<file path="src/rtl/idct8_skew_feeder_pkg.sv">
// Shared constants and types for the IDCT row-chain input feeder.
// Pass rounding constants, latencies and the result tag carried alongside each row.
package idct_pkg;

   localparam int W = 25;
   localparam int N = 8;

   localparam logic [3:0]  PASS0_SHIFT = 4'd7;
   localparam logic [24:0] PASS0_ADD   = 25'd64;
   localparam logic [3:0]  PASS1_SHIFT = 4'd12;
   localparam logic [24:0] PASS1_ADD   = 25'd2048;

   // Edges from accept until the tag appears beside the chain's d_out.
   localparam int OUT_LATENCY = 9;
   localparam int PASS_DEPTH  = 8;

   typedef struct packed {
      logic       valid;
      logic [2:0] row;
      logic       last;
   } tag_t;

   function automatic logic [3:0] pass_shift(input logic pass);
      return pass ? PASS1_SHIFT : PASS0_SHIFT;
   endfunction

   function automatic logic [24:0] pass_add(input logic pass);
      return pass ? PASS1_ADD : PASS0_ADD;
   endfunction

endpackage

</file>
<file path="src/rtl/idct8_delay_line.sv">
// Fixed-depth register delay line with asynchronous active-low clear.
// Output is the last stage, so a value entering at edge E is visible after edge E+DEPTH-1.
module idct8_delay_line #(
   parameter int DEPTH = 1,
   parameter int WIDTH = 1
) (
   input  logic             clk,
   input  logic             rst_n,
   input  logic [WIDTH-1:0] din,
   output logic [WIDTH-1:0] dout
);

   logic [WIDTH-1:0] stage_q [DEPTH];
   logic [WIDTH-1:0] stage_d [DEPTH];

   // Shift: new sample into stage 0, every other stage takes its predecessor.
   always_comb begin
      stage_d[0] = din;
      for (int i = 1; i < DEPTH; i++) begin
         stage_d[i] = stage_q[i-1];
      end
   end

   // Stage registers.
   always_ff @(posedge clk or negedge rst_n) begin
      if (!rst_n) begin
         for (int i = 0; i < DEPTH; i++) begin
            stage_q[i] <= '0;
         end
      end else begin
         for (int i = 0; i < DEPTH; i++) begin
            stage_q[i] <= stage_d[i];
         end
      end
   end

   assign dout = stage_q[DEPTH-1];

endmodule

</file>
<file path="src/rtl/idct8_skew_feeder.sv">
// Skews one 8-coefficient row per cycle onto the IDCT chain lanes and tracks
// per-row rounding constants and the output tag in step with the chain.
module idct8_skew_feeder #(
   parameter int W = idct_pkg::W,
   parameter int N = idct_pkg::N
) (
   input  logic                clk,
   input  logic                reset,
   input  logic                in_valid,
   output logic                in_ready,
   input  logic                in_pass,
   input  logic signed [W-1:0] in_row_1,
   input  logic signed [W-1:0] in_row_2,
   input  logic signed [W-1:0] in_row_3,
   input  logic signed [W-1:0] in_row_4,
   input  logic signed [W-1:0] in_row_5,
   input  logic signed [W-1:0] in_row_6,
   input  logic signed [W-1:0] in_row_7,
   input  logic signed [W-1:0] in_row_8,
   output logic signed [W-1:0] d_in_1,
   output logic signed [W-1:0] d_in_2,
   output logic signed [W-1:0] d_in_3,
   output logic signed [W-1:0] d_in_4,
   output logic signed [W-1:0] d_in_5,
   output logic signed [W-1:0] d_in_6,
   output logic signed [W-1:0] d_in_7,
   output logic signed [W-1:0] d_in_8,
   output logic [24:0]         add,
   output logic [3:0]          shift,
   output logic                out_valid,
   output logic [2:0]          out_row,
   output logic                out_last
);

   import idct_pkg::*;

   logic        rdy_q, rdy_d;
   logic [2:0]  cnt_q, cnt_d;
   logic        last_pass_q, last_pass_d;
   logic [24:0] add_q, add_d;
   logic [3:0]  shift_q, shift_d;
   tag_t        out_q, out_d;

   logic        acc_s;
   logic [2:0]  row_idx_s;
   tag_t        tag_s, tag_dly_s;
   logic [1:0]  pass_in_s, pass_dly_s;
   logic [W-1:0] row_s      [N];
   logic [W-1:0] lane_in_s  [N];
   logic [W-1:0] lane_out_s [N];

   assign row_s[0] = in_row_1;
   assign row_s[1] = in_row_2;
   assign row_s[2] = in_row_3;
   assign row_s[3] = in_row_4;
   assign row_s[4] = in_row_5;
   assign row_s[5] = in_row_6;
   assign row_s[6] = in_row_7;
   assign row_s[7] = in_row_8;

   assign acc_s = in_valid & rdy_q;

   // Bubble slots push zeros so the chain computes 0 for them.
   always_comb begin
      for (int k = 0; k < N; k++) begin
         if (acc_s) begin
            lane_in_s[k] = row_s[k];
         end else begin
            lane_in_s[k] = '0;
         end
      end
   end

   for (genvar k = 0; k < N; k++) begin : g_lane
      idct8_delay_line #(.DEPTH(k + 1), .WIDTH(W)) u_lane (
         .clk   (clk),
         .rst_n (reset),
         .din   (lane_in_s[k]),
         .dout  (lane_out_s[k])
      );
   end

   assign pass_in_s = {acc_s, in_pass};

   idct8_delay_line #(.DEPTH(PASS_DEPTH), .WIDTH(2)) u_pass (
      .clk   (clk),
      .rst_n (reset),
      .din   (pass_in_s),
      .dout  (pass_dly_s)
   );

   idct8_delay_line #(.DEPTH(OUT_LATENCY), .WIDTH($bits(tag_t))) u_tag (
      .clk   (clk),
      .rst_n (reset),
      .din   (tag_s),
      .dout  (tag_dly_s)
   );

   // Row counter: a pass change restarts numbering so the new block begins at row 0.
   always_comb begin
      rdy_d       = 1'b1;
      cnt_d       = cnt_q;
      last_pass_d = last_pass_q;
      row_idx_s   = cnt_q;
      tag_s       = '0;
      if (acc_s) begin
         if (in_pass != last_pass_q) begin
            row_idx_s = 3'd0;
         end else begin
            row_idx_s = cnt_q;
         end
         cnt_d       = row_idx_s + 3'd1;
         last_pass_d = in_pass;
         tag_s.valid = 1'b1;
         tag_s.row   = row_idx_s;
         tag_s.last  = (row_idx_s == 3'd7);
      end else begin
         cnt_d       = cnt_q;
         last_pass_d = last_pass_q;
      end
   end

   // Rounding pair for the slot reaching the output stage; bubbles get 0/0.
   always_comb begin
      add_d   = 25'd0;
      shift_d = 4'd0;
      out_d   = tag_dly_s;
      if (pass_dly_s[1]) begin
         add_d   = pass_add(pass_dly_s[0]);
         shift_d = pass_shift(pass_dly_s[0]);
      end else begin
         add_d   = 25'd0;
         shift_d = 4'd0;
      end
   end

   // Control and output registers.
   always_ff @(posedge clk or negedge reset) begin
      if (!reset) begin
         rdy_q       <= 1'b0;
         cnt_q       <= 3'd0;
         last_pass_q <= 1'b0;
         add_q       <= 25'd0;
         shift_q     <= 4'd0;
         out_q       <= '0;
      end else begin
         rdy_q       <= rdy_d;
         cnt_q       <= cnt_d;
         last_pass_q <= last_pass_d;
         add_q       <= add_d;
         shift_q     <= shift_d;
         out_q       <= out_d;
      end
   end

   assign in_ready  = rdy_q;
   assign add       = add_q;
   assign shift     = shift_q;
   assign out_valid = out_q.valid;
   assign out_row   = out_q.row;
   assign out_last  = out_q.last;

   assign d_in_1 = lane_out_s[0];
   assign d_in_2 = lane_out_s[1];
   assign d_in_3 = lane_out_s[2];
   assign d_in_4 = lane_out_s[3];
   assign d_in_5 = lane_out_s[4];
   assign d_in_6 = lane_out_s[5];
   assign d_in_7 = lane_out_s[6];
   assign d_in_8 = lane_out_s[7];

endmodule

</file>
<file path="config.mk">
export PLATFORM = asap7
export DESIGN_NAME = idct8_skew_feeder
export DESIGN_NICKNAME = d
export VERILOG_FILES = /design/src/rtl/idct8_skew_feeder_pkg.sv /design/src/rtl/idct8_delay_line.sv /design/src/rtl/idct8_skew_feeder.sv
export SDC_FILE = /design/constraint.sdc
export NUM_CORES = 1
export LEC_CHECK = 0
export BUFFER_PORTS_ARGS = -buffer_cell BUFx2_ASAP7_75t_R
export CORE_ASPECT_RATIO = 0.6
export CORE_MARGIN = 2.5
export CORE_UTILIZATION = 64
export CORNER = BC
export CTS_BUF_LIST = BUFx8_ASAP7_75t_R
export DETAILED_ROUTE_END_ITERATION = 10
export HOLD_SLACK_MARGIN = 8.0
export PLACE_DENSITY = 0.89
export SYNTH_ARGS = -nofsm -noshare
export SYNTH_HDL_FRONTEND = slang
export SYNTH_SLANG_ARGS = --single-unit
</file>
<file path="constraint.sdc">
# times in ps, capacitances in fF
create_clock -name clk -period 345 [get_ports clk]
set_input_delay 51.75 -clock clk [delete_from_list [all_inputs] [get_ports clk]]
set_output_delay 51.75 -clock clk [all_outputs]
set_load 5 [all_outputs]
</file>
# After elaboration in Yosys (flattened, before gate mapping)
# Cells that the tools add are included.
[totals]
ff_bits = 1000
latch_bits = 0
ramBits = 0
mem_bits_ro = 0
inputBits = 204
output_inout_bits = 235
elab_cells = 80
n_memories = 0
[op_classes]
n_addsub = 1
mul = 0
div_mod_pow = 0
n_lt_le_gt_ge = 0
n_eq_ne = 2
n_shift = 0
n_mux = 15
bitwise = 1
n_reduce_logical = 0
[op_table]
columns = ["operator", "count"]
rows = [
  ["2-to-1 mux 25 bit", 8],
  ["2-to-1 mux 12 bit", 2],
  ["2-to-1 mux 4 bit", 2],
  ["2-to-1 mux 3 bit", 2],
  ["2-to-1 mux 5 bit", 1],
  ["adder 3 x 1 -> 3 bit, second input constant", 1],
  ["equality test 3 bit, second input constant", 1],
  ["AND 1 bit", 1],
  ["!= test 1 bit", 1],
]

# Depth between registers and ports, before layout
# Gate-level depths: netlist (run 1).
[depth]
depth_word = 5
mapped_depth = 4
ltp_nobuf = 3

# Hierarchy
# A second synthesis (run 1) with hierarchy kept.
[hier_totals]
hier_cells = 2253
hier_area_um2 = 466.166
[by_module_without_submodules]
columns = ["module", "instances", "cells_per_inst", "area_each_um2", "seq_area_each_um2"]
rows = [
  ["idct8_delay_line at g_lane[7].u_lane", 1, 401, 90.440, 75.816],
  ["idct8_delay_line at g_lane[6].u_lane", 1, 351, 79.140, 66.339],
  ["idct8_delay_line at g_lane[5].u_lane", 1, 301, 67.841, 56.862],
  ["idct8_delay_line at g_lane[4].u_lane", 1, 251, 56.541, 47.385],
  ["idct8_delay_line at g_lane[3].u_lane", 1, 201, 45.242, 37.908],
  ["idct8_delay_line at g_lane[2].u_lane", 1, 151, 33.942, 28.431],
  ["idct8_skew_feeder", 1, 321, 31.376, 4.928],
  ["idct8_delay_line at g_lane[1].u_lane", 1, 101, 22.643, 18.954],
  ["idct8_delay_line at u_tag", 1, 91, 20.383, 17.059],
  ["idct8_delay_line at g_lane[0].u_lane", 1, 51, 11.343, 9.477],
  ["idct8_delay_line at u_pass", 1, 33, 7.275, 6.065],
]

# Worst setup path before layout (run 1)
# OpenSTA, ideal clock, no wires.
[synth_timing]
path_kind = "register to output"
start = "register rdy_q, in the netlist in_ready"
end = "output in_ready"
t_arrival_ps = 94.7
required_ps = 293.2
path_slack_ps = 198.5
path_stages_with_launch = 3
path_buffers = 1
path_cell_list = "DFFASRHQNx1 -> INVx3 -> BUFx2"
[synth_lines]
columns = ["element", "line", "rtl"]
rows = [
  ["start, declared", "idct8_skew_feeder.sv:37", "logic rdy_q, rdy_d;"],
  ["start signal, assigned", "idct8_skew_feeder.sv:147", "rdy_q <= rdy_d;"],
  ["end, declared", "idct8_skew_feeder.sv:10", "output logic in_ready,"],
]
# No word-level cell between the ends.

# Worst setup path in the final report (run 1)
[layout_timing]
start = "register rdy_q, in the netlist in_ready"
end = "output in_ready"
# No word-level cell between the ends.

==> impl_metrics.ini, run 1 <==
[worst_setup_path]
timing.rr.start = in_ready
endpoint = in_ready
criticalPathCategory = reg -> out
rr_endpoint = g_lane[4].u_lane.stage_d[77]
arrival_ps = 224
cp_max_fo = 57
start_kind = flip-flop
critical_path.endpoint_type = output pin
crit_required_ps = 293
reg2reg_slack_ps = 119
critPathLaunch = in_ready
ff2ff_path_depth = 4

[sta]
period_needed_ps = 276
setup_violations = 0
finalCritPeriodShare_pct = 79.9
rsz0062_at_grt = no
max_slew_margin_pct = 6.84
max_freq_mhz = 3630
worst_pin_slew_ps = 298
skew_ps = 7.01
report.final.slew_viol_count = 0
fin_setup_tns_ps = 0
final-hold-violation-count = 0

[layout]
final_area_um2 = 573
layout_common_cells = INVx1, TIEHIx1, DFFASRHQNx1
nets = 4432
diodes = 0
area_delta_synth_final_pct = 31.9
post-route-util_pct = 85.4
final_common_cell = INVx1
drive_gt1_share_pct = 26.3
nFillCells = 1845

[power_and_ir_drop]
p_int_mw = 4.62
cellLeakagePower_nw = 200
switching_share_pct = 29.9
p_seq_share_pct = 44.3
p_clk_share_pct = 44.9
comb_power_share_pct = 10.7
p_per_area_nw_per_um2 = 11500
p_switching_mw = 1.97
vdd_drop_max_uv = 4420
finalPower_mw = 6.59

[route]
ant_nets = 0
dr_total_vias = 27527
routed_wl_um = 11000
post-route-drc-count = 0
first_iter_violations = 882
routedWlPerCell_um = 2.45
via_per_inst = 6.15
firstDrtPassIters = 6

[clock_tree]
h-tree-depth = 3
cts_resized = 0
cts.path.max_buffers = 3
clkTransAtPathRegs_ps = 14
cts.sinks = 965
clk_latency_ps = 75
tritoncts = done
clock-root-buffer = BUFx8
numCtsBuffers = 92

[floorplan]
die_area_um2 = 973
die_h_um = 25.2
rows = 74
die_w_um = 38.6
initial_core_util_pct = 64.8
core_um2 = 671
ios = 439

[synthesis]
syn_area_um2 = 435
yosys_register_bits = 965
synth_warnings = 1
synth-seq-area-share_pct = 84.2
syn-mean-instance-area_um2 = 0.195
syn_inst = 2224
post_synth_num_cell_types = 23

[min_path]
min_path_type = in -> async

[global_route]
grt-ovfl-total = 0
track_usage_pct = 13.4
grt_max_degree = 137
grt_first_pass_wirelength_um = 16100
grt_pass1_vias = 26503

[run]
maxCapViolCount = 0

[placement]
portBuffers = 415
gp_congestion = 0.542
post_dp_cell_area_um2 = 512
place_hpwl_um = 5590

[status]
status = complete, no violations
==> registers in the layout, summed over array words and instances (netlist names), 2 cells and up <==
name	count
cnt_q	3
g_lane.u_lane.dout	200
g_lane.u_lane.stage_d	700
out_row	3
shift	2
u_pass.dout	2
u_pass.stage_d	14
u_tag.dout	4
u_tag.stage_d	32
==> per-stage QoR <==
step	setup slack [ps]	hold slack [ps]	cells
after CTS	73.4	8.01	4469
after global placement	144	30.8	3785
after detailed placement	143	31.1	3785
after global routing	58.6	7.82	4474
after floorplan	199	30.8	3211
final	69.3	11.3	4474
==> routing by layer <==
metal | up-vias | global-route usage (%) | wire length, µm
M7 | - | 0 | 0
M6 | 0 | 0 | 2
M5 | 4 | 5.93 | 803
M4 | 585 | 5.02 | 1620
M3 | 3108 | 31.5 | 6130
M2 | 14905 | 23.2 | 2400
M1 | 8925 | - | -
==> logic make-up after synthesis <==
kind of cell | synth area share, %
simple gates | 4.32
other cells | 0.0201
xor+xnor | 0.0772
buf+inv | 11.2
flops | 84.2
compound gates | 0.168
==> how the worst min path moves through the flow <==
stage | end | slack [ps] | cells after the start
finish | g_lane[4].u_lane.stage_d[81] | 11 | 3
global route | g_lane[2].u_lane.stage_d[44] | 8 | 4
CTS | g_lane[3].u_lane.stage_d[66] | 8 | 4
detailed placement | g_lane[1].u_lane.dout[3] | 31 | 1
global placement | g_lane[2].u_lane.stage_d[18] | 31 | 1
floorplan | g_lane[1].u_lane.dout[0] | 31 | 1
==> Yosys cell counts, drive strengths merged <==
| cell | number | share of area [%] |
|---|---|---|
| INV | 964 | 9.7 |
| DFFASRHQN | 965 | 84 |
| OA211 | 2 | 0.054 |
| OAI22 | 2 | 0.067 |
| BUF | 72 | 1.5 |
| NAND2 | 2 | 0.040 |
| TIEHI | 1 | 0.010 |
| OA21 | 2 | 0.047 |
| XNOR2 | 1 | 0.040 |
| OR3 | 2 | 0.040 |
| AND4 | 2 | 0.050 |
| TIELO | 1 | 0.010 |
| XOR2 | 1 | 0.037 |
| NOR2 | 5 | 0.11 |
| AND2 | 2 | 0.054 |
| AND3 | 200 | 4.0 |
==> timing repair <==
| item | CTS | global route |
|---|---|---|
| endpoints found under the hold margin | 259 | 29 |
| setup buffers | 0 | 0 |
| hold buffers | 530 | 5 |
==> power by group through the flow <==
stage	Sequential, mW	Combinational (mW)	Clock [mW]
final	2.92	0.708	2.96
after global routing	2.93	0.738	3.07
after CTS	2.92	0.661	2.89
after detailed placement	2.98	0.533	0
after global placement	2.97	0.522	0
after floorplan	2.97	0.328	0
==> final cells by class <==
class | count | area (µm²) | share of cell area, %
Sequential cell | 965 | 366 | 63.8
Timing Repair Buffer | 995 | 74.7 | 13.0
Tap cell | 186 | 5.42 | 0.946
Clock buffer | 114 | 19.9 | 3.48
Inverter | 964 | 42.2 | 7.36
Clock inverter | 40 | 2.00 | 0.348
Multi-Input combinational cell | 221 | 19.9 | 3.46
Tie cell | 989 | 43.3 | 7.55
==> critical path: stages (launching register included) <==
cell	delay (ps)
DFFASRHQNx1	55
INVx3	51
BUFx2	34
Note: power is estimated with default switching activity, not from simulation.
==> run 2, diff against run 1 <==
--- a/config.mk
+++ b/config.mk
@@ -5,15 +5,16 @@
 export SDC_FILE = /design/constraint.sdc
 export NUM_CORES = 1
 export LEC_CHECK = 0
+export ABC_AREA = 1
 export BUFFER_PORTS_ARGS = -buffer_cell BUFx2_ASAP7_75t_R
 export CORE_ASPECT_RATIO = 0.6
 export CORE_MARGIN = 2.5
-export CORE_UTILIZATION = 64
+export CORE_UTILIZATION = 59
 export CORNER = BC
 export CTS_BUF_LIST = BUFx8_ASAP7_75t_R
 export DETAILED_ROUTE_END_ITERATION = 10
 export HOLD_SLACK_MARGIN = 8.0
-export PLACE_DENSITY = 0.89
+export PLACE_DENSITY = 0.84
 export SYNTH_ARGS = -nofsm -noshare
 export SYNTH_HDL_FRONTEND = slang
 export SYNTH_SLANG_ARGS = --single-unit
==> constraint.sdc (replaced) <==
# times in ps, capacitances in fF
create_clock -name clk -period 276 [get_ports clk]
set_input_delay 41.4 -clock clk [delete_from_list [all_inputs] [get_ports clk]]
set_output_delay 41.4 -clock clk [all_outputs]
set_load 5 [all_outputs]
==> run 2 against run 1 <==
- non-clock buffer count is 168 higher
- sequential power is 25% higher
- combinational power is 32% higher
- critical endpoint unchanged
- register-to-register slack worse by 57 ps
- highest routed layer unchanged
- total power is 27% higher
- sequential share of layout area is 1.4 points lower
- global-route usage is 0.90 points lower
==> impl_metrics.ini, run 2 <==
[synthesis]
synth_common_cells = DFFASRHQNx1, INVx1, AND3x1
synthDominantCellAreaShare_pct = 84.3
syn_area_um2 = 434
ys.flop_type = DFFASRHQNx1
synth_warnings = 1
post_synth_num_cell_types = 23
synthArstFlopShare_pct = 100
yosys.cell_count.top_type = DFFASRHQNx1
yosys_register_bits = 965
syn-mean-instance-area_um2 = 0.195
syn_inst = 2223
synth_top_cell_by_area = DFFASRHQNx1
synth.area.top_cells = DFFASRHQNx1, INVx1, AND3x1, BUFx2, BUFx3
synth-seq-area-share_pct = 84.3

[floorplan]
ios = 439
die_w_um = 40.0
die_area_um2 = 1040
core_um2 = 726
initial_core_util_pct = 59.7
rows = 77
die_h_um = 26.0

[sta]
report.final.slew_viol_count = 0
period_needed_ps = 247
skew_ps = 7.92
worst_pin_slew_ps = 239
max_slew_margin_pct = 25.3
setup_violations = 0
finalCritPeriodShare_pct = 89.6
final-hold-violation-count = 0
rsz0062_at_grt = no
max_freq_mhz = 4050
fin_setup_tns_ps = 0

[layout]
final_common_cell = BUFx2
final_area_um2 = 586
diodes = 0
nFillCells = 2188
area_delta_synth_final_pct = 35.2
largest_reg_flops = 700
nets = 4600
stdcell_count = 4656
drive_gt1_share_pct = 29.1
multi_input_area_um2 = 19.9
layout_common_cells = BUFx2, INVx1, TIEHIx1
regArea_um2 = 366

[worst_setup_path]
ff2ff_path_depth = 4
reg2reg_slack_ps = 61
arrival_ps = 206
crit_required_ps = 235
rr_endpoint = g_lane[0].u_lane.dout[15]
cp_cell_sequence = INVx3, BUFx2
start_kind = flip-flop
timing.rr.start = in_ready
critPathLaunch = in_ready
slowest_delay_ps = 45
criticalPathCategory = reg -> out
slowest_stage = DFFASRHQNx1
cp_max_fo = 38
endpoint = in_ready
critical_path.endpoint_type = output pin

[placement]
gp_congestion = 0.559
place_hpwl_um = 5420
post_dp_cell_area_um2 = 512
dp.cells = 3787
portBuffers = 415

[route]
dr_total_vias = 27649
m4_length_um = 1380
route.m3.wl_um = 6500
routed_wl_um = 10900
first_iter_violations = 954
routedWlPerCell_um = 2.35
ant_nets = 0
route.layer.m2.wl_um = 2330
post-route-drc-count = 0
via_per_inst = 5.94
firstDrtPassIters = 4

[min_path]
min_path_type = in -> reg

[clock_tree]
tritoncts = done
numCtsBuffers = 92
h-tree-depth = 3
clock-root-buffer = BUFx8
cts.path.max_buffers = 3
clk_latency_ps = 76
clkTransAtPathRegs_ps = 16
cts.sinks = 965
postCtsSetupRepairBufs = 0

[power_and_ir_drop]
cellLeakagePower_nw = 208
p_per_area_nw_per_um2 = 14200
vdd_drop_max_uv = 6420

[global_route]
grt_pass1_vias = 26649
grt_max_degree = 89
track_usage_pct = 12.5
grt_first_pass_wirelength_um = 16000
grt-ovfl-total = 0

[status]
status = complete, no violations

[run]
maxCapViolCount = 0
-- run 2: metal layers --
layer | vias up | share of wire [%] | GRT usage [%]
M1 | 9261 | - | -
M2 | 14982 | 21 | 19.8
M3 | 2801 | 59 | 31.7
M4 | 595 | 13 | 4.47
M5 | 10 | 6.5 | 4.67
M6 | 0 | 0.073 | 0
M7 | - | 0 | 0
-- run 2: cells by family after synthesis --
kind of cell,after synthesis,share of synthesized area [%]
and+or+nand+nor,215,4.44
AOI/OAI and AO/OA,4,0.101
xor gates and xnor gates,1,0.0370
buffers and inverters,1036,11.1
other,2,0.0202
DFF,965,84.3
-- run 2: what timing repair did --
| action | in CTS | in global routing |
|---|---|---|
| gates resized for setup | 0 | 0 |
| endpoints found under the hold margin | 282 | 0 |
| hold buffers | 708 | 0 |
-- run 2: per-stage QoR --
stage	setup slack, ps	utilization, %	hold WS, ps	power [mW]
2_1_floorplan	144	-	24.5	4.12
3_3_place_gp	92.8	70.5	30.8	4.37
3_5_place_dp	91.0	70.5	31.1	4.39
4_1_cts	29.5	80.7	8.00	8.18
5_1_grt	21.6	80.7	8.13	8.53
6_report	28.8	80.7	13.1	8.35
-- run 2: worst min path at each step --
stage / startpoint / to / cells after the start
after CTS: in_row_8[24] / g_lane[7].u_lane.stage_d[174] / 5
final: in_row_7[18] / g_lane[6].u_lane.stage_d[143] / 5
after detailed placement: g_lane[2].u_lane.stage_d[37] / g_lane[2].u_lane.stage_d[12] / 1
after global routing: in_row_5[10] / g_lane[4].u_lane.stage_d[85] / 5
after floorplan: reset / add[11] / 0
after global placement: g_lane[5].u_lane.stage_d[94] / g_lane[5].u_lane.stage_d[69] / 1
-- run 2: layout make-up --
cell class | count | share of cell area (%)
repair buffers | 1163 | 14.8
flip-flops and latches | 965 | 62.4
inverters | 965 | 7.22
well taps | 193 | 0.960
clock buffers | 116 | 3.46
multi-input cells | 220 | 3.39
tie cells | 989 | 7.38
clock inverters | 45 | 0.425
-- run 2: worst max-delay path: cells and delay by family (launching register included) --
kind / cells / cell delay (ps)
buf+inv: 2 / 73
flops: 1 / 45
-- run 2: report_power, final --
part           leakage, nW  switching, mW  internal [mW]
combinational         88.1          0.595          0.339
clock                 18.7           1.83           1.93
sequential             101         0.0833           3.57
